**config.mk**
```make
export PLATFORM = asap7
export DESIGN_NAME = ram_port_arbiter
export DESIGN_NICKNAME = d
export VERILOG_FILES = /design/src/rtl/ram_port_arbiter.sv
export SDC_FILE = /design/constraint.sdc
export NUM_CORES = 1
export LEC_CHECK = 0
export BUFFER_PORTS_ARGS = -buffer_cell BUFx4_ASAP7_75t_R
export CAP_MARGIN = 15
export CORE_UTILIZATION = 40
export CORNER = WC
export DETAILED_ROUTE_END_ITERATION = 6
export PLACE_DENSITY_LB_ADDON = 0.3
export SKIP_LAST_GASP = 1
export SYNTH_ARGS = -nofsm -noshare
export SYNTH_HDL_FRONTEND = slang
export SYNTH_SLANG_ARGS = --single-unit
```
**constraint.sdc**
```tcl
# times in ps, capacitances in fF
create_clock -name clock -period 700 [get_ports clock]
set_clock_uncertainty 20 [all_clocks]
set_input_delay 70 -clock clock [delete_from_list [all_inputs] [get_ports clock]]
set_output_delay 70 -clock clock [all_outputs]
set_load 5 [all_outputs]
```
**src/rtl/ram_port_arbiter.sv**
```systemverilog
// Shares one synchronous-read RAM port between the core datapath and a debug/loader requester.
// Define ARB_STARVE_GUARD_EN to force a debug access in after STARVE_MAX contended CPU cycles.
module ram_port_arbiter #(
  parameter int unsigned ADDR_W     = 10,
  parameter int unsigned DATA_W     = 32,
  parameter int unsigned STARVE_MAX = 8
) (
  input  logic              clock,
  input  logic              reset_n,
  input  logic              cpu_req,
  input  logic              cpu_we,
  input  logic [ADDR_W-1:0] cpu_addr,
  input  logic [DATA_W-1:0] cpu_wdata,
  output logic [DATA_W-1:0] cpu_rdata,
  output logic              cpu_stall,
  input  logic              dbg_req,
  input  logic              dbg_we,
  input  logic [ADDR_W-1:0] dbg_addr,
  input  logic [DATA_W-1:0] dbg_wdata,
  output logic              dbg_gnt,
  output logic [DATA_W-1:0] dbg_rdata,
  output logic              dbg_rvalid,
  output logic [ADDR_W-1:0] ram_addr,
  output logic              ram_write,
  output logic [DATA_W-1:0] ram_wdata,
  input  logic [DATA_W-1:0] ram_rdata
);

  typedef enum logic [1:0] {StCpu, StDbg, StDrd} state_e;

  state_e              state_q, state_d;
  logic                lat_we_q;
  logic [ADDR_W-1:0]   lat_addr_q;
  logic [DATA_W-1:0]   lat_wdata_q;
  logic [DATA_W-1:0]   rdata_q;
  logic                rvalid_q;
  logic                starve_fire;
  logic                take;

  assign take = (state_q == StCpu) && dbg_req && (!cpu_req || starve_fire);

`ifdef ARB_STARVE_GUARD_EN
  localparam int unsigned CntW = (STARVE_MAX < 1) ? 1 : $clog2(STARVE_MAX + 1);

  logic [CntW-1:0] starve_q, starve_d;

  assign starve_fire = (starve_q == CntW'(STARVE_MAX));

  // Counts consecutive S_CPU cycles where the CPU beat a waiting debug request; saturates.
  always_comb begin
    starve_d = starve_q;
    if (state_q == StCpu) begin
      if (take || !dbg_req) begin
        starve_d = '0;
      end else if (cpu_req && !starve_fire) begin
        starve_d = starve_q + CntW'(1);
      end
    end
  end

  always_ff @(posedge clock) begin
    if (!reset_n) begin
      starve_q <= '0;
    end else begin
      starve_q <= starve_d;
    end
  end
`else
  assign starve_fire = 1'b0;
`endif

  always_comb begin
    state_d = state_q;
    unique case (state_q)
      StCpu:   if (take) state_d = StDbg;
      StDbg:   state_d = lat_we_q ? StCpu : StDrd;
      StDrd:   state_d = StCpu;
      default: state_d = StCpu;
    endcase
  end

  always_comb begin
    ram_addr  = cpu_addr;
    ram_wdata = cpu_wdata;
    ram_write = cpu_req & cpu_we;
    if (state_q != StCpu) begin
      ram_addr  = lat_addr_q;
      ram_wdata = lat_wdata_q;
      ram_write = (state_q == StDbg) & lat_we_q;
    end
  end

  assign cpu_stall  = cpu_req & (state_q != StCpu);
  assign cpu_rdata  = ram_rdata;
  assign dbg_gnt    = (state_q == StDbg);
  assign dbg_rdata  = rdata_q;
  assign dbg_rvalid = rvalid_q;

  // A write sitting in StDbg at a reset edge still commits: ram_write does not look at reset.
  always_ff @(posedge clock) begin
    if (!reset_n) begin
      state_q  <= StCpu;
      rvalid_q <= 1'b0;
      rdata_q  <= '0;
    end else begin
      state_q  <= state_d;
      rvalid_q <= (state_q == StDrd);
      if (state_q == StDrd) begin
        rdata_q <= ram_rdata;
      end
    end
  end

  always_ff @(posedge clock) begin
    if (take) begin
      lat_we_q    <= dbg_we;
      lat_addr_q  <= dbg_addr;
      lat_wdata_q <= dbg_wdata;
    end
  end

endmodule

```
==> impl_metrics.yaml, run 1 <==
clocking:
  cts_sinks: 78
  clock_latency_ps: 91
  ctsLongestPathBuffers: 2
  cts_root_buffer: "BUFx4"
  h-tree-depth: 3
  path_clk_slew_ps: 36
  postCtsSetupRepairBufs: 0
  cts_made_buffers: 9
  post_cts_resized: 0
  ctsHoldBuffers: 0
  cts_tree: "done"
power:
  power.density_nw_per_um2: 3540
  vdd_drop_max_mv: 1.092
  p_leak_nw: 1083
routing:
  firstDrtPassIters: 4
  wl_m2_um: 532
  vias: 4958
  dr_wl_m3_um: 641
  drtIter0Drc: 108
  wl_m4_um: 195
  postRouteAntennaNets: 0
  drc: 0
  vias_per_cell: 6.682
  wl_um: 1494
  wl_per_cell_um: 2.013
final_layout:
  syn_to_final_growth_pct: 34.17
  final_nets: 771
  drive_gt1_share_pct: 49.24
  diodes: 0
  fill_cells: 792
global_routing:
  grt_pass1_vias: 4783
  grt-ovfl-total: 0
  grt_usage_pct: 9.084
  grt_pass1_wl_um: 2293
  grt_max_degree: 56
timing:
  max_freq_mhz: 1603
  hold_ws_ps: 18.09
  period_share_pct: 89.12
  setup_violations: 0
  fin_setup_tns_ps: 0
  drv_slew: 0
  tightest_slew_ps: 247.6
  maxSlewHeadroom_pct: 22.63
  rsz0062_at_grt: "no"
  fin_crit_ps: 623.8
  finalHoldViolations: 0
floorplanning:
  die_h_um: 14.07
  die_x_um: 14.07
  core_sq_um: 143.1
  dieArea_sq_um: 198.0
  start_util_pct: 40.75
  ios: 232
  num_rows: 44
placed_design:
  dpl.hpwl_um: 1121
  gp_congestion: 0.5537
  portBuffers: 231
logic_synthesis:
  synth.avg_cell_area_sq_um: 0.1138
  synth_nets: 634
  ys_seq_area_share_pct: 39.02
  ys_ff_latch: 78
  netlist_area_sq_um: 58.29
  synthCells: 512
  synth_warnings: 1
  ys_types: 18
worst_setup_path:
  path_cells: "NAND2x2, BUFx3, AO21x1, BUFx4"
  cp_data_required_time_ps: 610
  critPathMaxStageDelay_ps: 165
  cp_slowest_cell: "DFFHQNx2"
  r2r_cells: 4
  crit_path_start_kind: "register"
  cp.arrival_ps: 534
  path_class: "reg -> out"
  path_max_fanout: 34
  endpoint_kind: "output port"
job:
  drv_cap: 0
hold_path:
  min_path_type: "in -> reg"
  holdPathStages: 3
status:
  status: "completed"
state kept, by name (all words and copies together) (netlist names):
name	count
dbg_rvalid	1
lat_we_q	1
state_q	2
dbg_rdata	32
lat_addr_q	10
lat_wdata_q	32
path summary, 6_finish.rpt:
path                 start               to  slack [ps]
min reg2reg       lat_we_q       state_q[1]          68
max             state_q[0]    ram_wdata[29]          76
min          dbg_wdata[23]  lat_wdata_q[23]          18
max reg2reg     state_q[1]    lat_addr_q[6]         142
metal layers:
metal	global-route usage [%]	vias to the layer above
M1	-	1941
M2	18.68	2486
M3	16.61	387
M4	4.593	142
M5	5.026	2
M6	0	0
M7	0	-
where the power goes:
part / internal (mW) / switching [mW]
clock network: 0.0343 / 0.0338
logic: 0.0446 / 0.0405
registers: 0.119 / 0.00354
critical path, delay by kind of cell, from the launching register on:
kind                   cells  cell delay (ps)
flip-flops                 1              165
buffers and inverters      2              133
AND/OR/NAND/NOR            1               75
AO/OA/AOI/OAI              1               51
cell type report:
cell class / count / area, sq um / share of cell area (%)
Clock inverter: 1 / 0.1021 / 0.1305
Multi-Input combinational cell: 246 / 23.66 / 30.26
Timing Repair Buffer: 234 / 23.85 / 30.50
Inverter: 80 / 3.528 / 4.512
Sequential cell: 78 / 22.79 / 29.14
Tap cell: 88 / 2.566 / 3.281
Clock buffer: 15 / 1.706 / 2.181
synth_stat cells:
library cell,instances,share of area [%]
BUFx2,94,12
INVx1,79,5.9
DFFHQNx1,78,39
AO21x1,56,8.4
AND3x1,45,6.8
AND4x1,44,7.7
OA211x2,32,6.4
OR3x1,32,4.8
AO21x2,29,5.1
BUFx3,9,1.4
BUFx6f,5,1.3
AND2x2,3,0.45
AND2x4,1,0.25
INVx2,1,0.10
NAND2x2,1,0.25
NOR2x1,1,0.15
OA21x2,1,0.18
OR3x2,1,0.18
metrics by stage:
| step | area [sq um] | setup slack [ps] | util (%) | power, mW | instances |
|---|---|---|---|---|---|
| finish | 78.21 | 76.16 | 54.67 | 0.2769 | 742 |
| global route | 78.21 | 48.04 | 54.67 | 0.2855 | 742 |
| CTS | 78.21 | 74.82 | 54.67 | 0.2788 | 742 |
| detailed placement | 76.40 | 152.2 | 53.40 | 0.2131 | 726 |
| global placement | 76.40 | 160.0 | 53.40 | 0.2124 | 726 |
| floorplan | 58.29 | 318.5 | - | 0.1841 | 512 |
layout by cell type, fill, tap and decap left out, drive strengths merged:
| cell | synthesis | routed |
|---|---|---|
| AND2 | 4 | 4 |
| AND3 | 45 | 45 |
| AND4 | 44 | 44 |
| AO21 | 85 | 85 |
| BUF | 108 | 249 |
| DFFHQN | 78 | 78 |
| INV | 80 | 81 |
| NAND2 | 1 | 1 |
| NOR2 | 1 | 1 |
| OA21 | 1 | 1 |
| OA211 | 32 | 32 |
| OR3 | 33 | 33 |
cell families after synthesis:
kind of cell    Yosys count  share of synthesized area (%)
buf+inv                 188                          20.39
simple gates            128                          20.54
compound gates          118                          20.06
flops                    78                          39.02
(Power assumes the default switching activity.)
==> run 2, diff against run 1 <==
--- a/config.mk
+++ b/config.mk
@@ -9,8 +9,10 @@
 export CAP_MARGIN = 15
 export CORE_UTILIZATION = 40
 export CORNER = WC
+export CTS_CLUSTER_SIZE = 30
 export DETAILED_ROUTE_END_ITERATION = 6
 export PLACE_DENSITY_LB_ADDON = 0.3
+export RECOVER_POWER = 50
 export SKIP_LAST_GASP = 1
 export SYNTH_ARGS = -nofsm -noshare
 export SYNTH_HDL_FRONTEND = slang
==> run 2 against run 1 <==
Effect of this change:
- clock power hardly changed
- flip-flop and latch count stayed put
- worst hold slack lost 0.64 ps
- total power about the same
- setup slack improved by 3.4 ps
- critical path type unchanged
- largest cell class unchanged
==> impl_metrics.yaml, run 2 (synthesized netlist as in run 1, its figures left out) <==
clocking:
  cts_tree: "done"
  ctsHoldBuffers: 0
  post_cts_resized: 0
  cts_made_buffers: 9
  postCtsSetupRepairBufs: 0
  clock_latency_ps: 91
  cts_sinks: 78
  path_clk_slew_ps: 36
  cts_root_buffer: "BUFx4"
  h-tree-depth: 3
  ctsLongestPathBuffers: 2
final_layout:
  drive_gt1_share_pct: 49.24
  diodes: 0
  final_nets: 771
  final_cell_mix: "BUFx4 (240), INVx1 (78), DFFHQNx1 (76)"
  stdcell_count: 742
  final_util_pct: 54.63
  syn_to_final_growth_pct: 34.07
  final_common_cell: "BUFx4"
timing:
  tightest_slew_ps: 251.4
  fin_setup_tns_ps: 0
  max_freq_mhz: 1612
  finalHoldViolations: 0
  fin_crit_ps: 620.4
  drv_slew: 0
  rsz0062_at_grt: "no"
  layout_setup_ws_ps: 79.57
  setup_violations: 0
  period_share_pct: 88.63
  maxSlewHeadroom_pct: 21.44
hold_path:
  min-delay-start: "dbg_wdata[24]"
  whs_endpoint: "lat_wdata_q[24]"
  min_path_type: "in -> reg"
  holdPathStages: 3
status:
  status: "completed"
worst_setup_path:
  path_class: "reg -> out"
  cp_data_required_time_ps: 610
  path_max_fanout: 34
  crit_path_start_kind: "register"
  rr_endpoint: "lat_addr_q[6]"
  r2r_start: "state_q[1]"
  r2r_cells: 4
  r2r_slack_ps: 141
  cp.arrival_ps: 530
  endpoint_kind: "output port"
global_routing:
  grt_max_degree: 56
  grt_usage_pct: 9.084
  grt_pass1_vias: 4783
  grt_pass1_wl_um: 2293
  grt-ovfl-total: 0
floorplanning:
  die_h_um: 14.07
  core_sq_um: 143.1
  die_x_um: 14.07
  num_rows: 44
  ios: 232
  dieArea_sq_um: 198.0
  start_util_pct: 40.75
routing:
  vias_per_cell: 6.678
  postRouteAntennaNets: 0
  wl_per_cell_um: 2.016
  wl_m2_um: 534
  wl_um: 1496
  dr_wl_m3_um: 642
  drtIter0Drc: 122
  firstDrtPassIters: 3
  wl_m4_um: 196
  vias: 4955
  drc: 0
power:
  vdd_drop_max_mv: 1.092
  netSwitchingPower_mw: 0.07799
  seq_power_share_pct: 44.3
  p_leak_nw: 1081
  power.density_nw_per_um2: 3544
  switching_share_pct: 28.16
  comb_power_share_pct: 31.0
  internal_power_mw: 0.1979
  clkPwrFrac_pct: 24.6
placed_design:
  dpl.hpwl_um: 1121
  portBuffers: 231
  dp_cells: 726
  dp_slack_ps: 152.2
  gp_congestion: 0.5537
job:
  drv_cap: 0
run 2: changes by cell type in the layout (fill, tap and decap cells not counted):
cell	change
AND2x4	-1
AND2x2	+1
run 2: worst max-delay path by stage:
stage	cells after the start	endpoint	start	slack, ps
after CTS	4	ram_wdata[10]	state_q[0]	75
after detailed placement	4	lat_wdata_q[8]	state_q[1]	152
after global placement	4	lat_wdata_q[4]	state_q[1]	160
after floorplan	4	ram_addr[2]	state_q[0]	319
after global routing	4	ram_wdata[25]	state_q[0]	48
final	4	ram_wdata[29]	state_q[0]	80
run 2: layer usage:
layer / global-route usage (%) / vias up / part of all wire (%)
M1: - / 1941 / -
M2: 18.68 / 2488 / 36
M3: 16.61 / 382 / 43
M4: 4.593 / 142 / 13
M5: 5.026 / 2 / 8.2
M6: 0 / 0 / 0
M7: 0 / - / 0
run 2: cell type report:
class / count / area [sq um]
Clock buffer: 15 / 1.706
Multi-Input combinational cell: 246 / 23.61
Inverter: 80 / 3.528
Clock inverter: 1 / 0.1021
Fill cell: 792 / 64.91
Timing Repair Buffer: 234 / 23.85
Tap cell: 88 / 2.566
Sequential cell: 78 / 22.79
run 2: worst max-delay path: stages, from the launching register on:
cell and delay, ps:
DFFHQNx2 163, NAND2x2 75, BUFx3 89, AO21x1 50
BUFx4 44
run 2: per-stage QoR:
| stage | instance area, sq um | hold slack [ps] | power [mW] |
|---|---|---|---|
| 5_1_grt | 78.15 | 10.66 | 0.2855 |
| 4_1_cts | 78.21 | 14.45 | 0.2788 |
| 2_1_floorplan | 58.29 | 71.12 | 0.1841 |
| 3_3_place_gp | 76.40 | 77.65 | 0.2124 |
| 3_5_place_dp | 76.40 | 77.12 | 0.2131 |
| 6_report | 78.15 | 17.45 | 0.2770 |
run 2: power groups by stage:
| stage | clock network, mW | logic (mW) | registers (mW) |
|---|---|---|---|
| detailed placement | 0 | 0.0862 | 0.127 |
| global route | 0.0728 | 0.0895 | 0.123 |
| floorplan | 0 | 0.0582 | 0.126 |
| CTS | 0.0694 | 0.0865 | 0.123 |
| global placement | 0 | 0.0856 | 0.127 |
| finish | 0.0682 | 0.0860 | 0.123 |
==> run 3, diff against run 2 <==
--- a/config.mk
+++ b/config.mk
@@ -7,7 +7,7 @@
 export LEC_CHECK = 0
 export BUFFER_PORTS_ARGS = -buffer_cell BUFx4_ASAP7_75t_R
 export CAP_MARGIN = 15
-export CORE_UTILIZATION = 40
+export CORE_UTILIZATION = 51
 export CORNER = WC
 export CTS_CLUSTER_SIZE = 30
 export DETAILED_ROUTE_END_ITERATION = 6
==> run 3 against run 2 <==
Effect of this change:
- clock power shrank 3%
- clock-buffer cell count shrank 6
- flip-flop and latch count is the same
- global-route usage grew 1.7 points
- critical path depth is the same
- fmax grew 0.16%
- via count shrank 0.20%
- die area shrank 19%
- utilization grew 15 points
- critical endpoint is now ram_wdata[18]
==> impl_metrics.yaml, run 3 (synthesized netlist as in run 1, its figures left out) <==
clocking:
  h-tree-depth: 3
  clock_latency_ps: 92
  post_cts_resized: 0
  cts_tree: "done"
  cts_made_buffers: 9
  postCtsSetupRepairBufs: 0
  path_clk_slew_ps: 43
  cts_root_buffer: "BUFx4"
  ctsHoldBuffers: 0
  cts_sinks: 78
  ctsLongestPathBuffers: 2
worst_setup_path:
  endpoint_kind: "output port"
  cp.arrival_ps: 529
  crit_path_start_kind: "register"
  cp_data_required_time_ps: 610
  path_max_fanout: 34
  path_class: "reg -> out"
power:
  comb_power_share_pct: 31.3
  netSwitchingPower_mw: 0.08639
  vdd_drop_max_mv: 1.604
  p_leak_nw: 1080
  clkPwrFrac_pct: 24.1
  p_total_mw: 0.2749
  power.density_nw_per_um2: 3506
  switching_share_pct: 31.42
  internal_power_mw: 0.1875
  seq_power_share_pct: 44.5
timing:
  rsz0062_at_grt: "no"
  fin_setup_tns_ps: 0
  finalHoldViolations: 0
  fin_crit_ps: 619.4
  hold_ws_ps: 14.07
  drv_slew: 0
  max_freq_mhz: 1614
  setup_violations: 0
  maxSlewHeadroom_pct: 22.20
  tightest_slew_ps: 249.0
  period_share_pct: 88.49
routing:
  postRouteAntennaNets: 0
  wl_m2_um: 523
  vias_per_cell: 6.755
  drc: 0
  firstDrtPassIters: 3
  dr_wl_m3_um: 657
  wl_per_cell_um: 1.980
  wl_um: 1449
  wl_m4_um: 152
  drtIter0Drc: 127
  vias: 4945
final_layout:
  final_util_pct: 70.00
  drive_gt1_share_pct: 49.24
  final_nets: 771
  syn_to_final_growth_pct: 34.52
  diodes: 0
  final_common_cell: "BUFx4"
  final_cell_mix: "BUFx4 (240), INVx1 (78), DFFHQNx1 (76)"
  fill_cells: 609
floorplanning:
  die_x_um: 12.69
  core_sq_um: 112.0
  start_util_pct: 52.04
  ios: 232
  die_h_um: 12.69
  dieArea_sq_um: 161.0
  num_rows: 39
placed_design:
  dpl.hpwl_um: 1097
  gp_congestion: 0.5404
  portBuffers: 231
global_routing:
  grt_max_degree: 58
  grt_usage_pct: 10.75
  grt_pass1_wl_um: 2301
  grt_pass1_vias: 4884
  grt-ovfl-total: 0
job:
  drv_cap: 0
hold_path:
  min_path_type: "in -> reg"
status:
  status: "completed"
## run 3: power by group through the flow
stage,Sequential (mW),Combinational (mW),Clock (mW)
global route,0.123,0.0894,0.0701
global placement,0.127,0.0852,0
floorplan,0.126,0.0582,0
finish,0.122,0.0861,0.0663
detailed placement,0.127,0.0860,0
CTS,0.123,0.0864,0.0670
## run 3: worst paths after layout
path,startpoint,to,slack [ps],depth (start not counted)
min,dbg_addr[6],lat_addr_q[6],14,3
max,state_q[0],ram_wdata[18],81,4
max reg2reg,state_q[1],lat_wdata_q[30],170,4
min reg2reg,lat_we_q,state_q[1],73,1
## run 3: worst max-delay path, stage by stage, from the launching register on
cell and delay, ps:
DFFHQNx2 166, NAND2x2 75, BUFx3 86, AO21x1 49, BUFx4 44
## run 3: routing by layer
layer / vias to the layer above / track usage, % / share of wire [%]
M1: 1941 / - / -
M2: 2477 / 22.14 / 36
M3: 379 / 20.89 / 45
M4: 146 / 4.491 / 10
M5: 2 / 5.323 / 7.9
M6: 0 / 0 / 0
M7: - / 0 / 0
## run 3: layout make-up
cell class / count / area, sq um / area share [%]
repair buffers: 234 / 23.88 / 30.46
multi-input cells: 246 / 23.61 / 30.10
flip-flops and latches: 78 / 22.79 / 29.06
inverters: 80 / 3.528 / 4.500
well taps: 78 / 2.274 / 2.901
clock inverters: 7 / 1.414 / 1.804
clock buffers: 9 / 0.9185 / 1.171
## run 3: stage by stage
step,instance area [sq um],instances,worst slack [ps]
2_1_floorplan,58.29,512,318.5
3_3_place_gp,76.14,716,190.2
3_5_place_dp,76.14,716,182.6
4_1_cts,78.47,732,78.93
5_1_grt,78.41,732,57.40
6_report,78.41,732,80.57
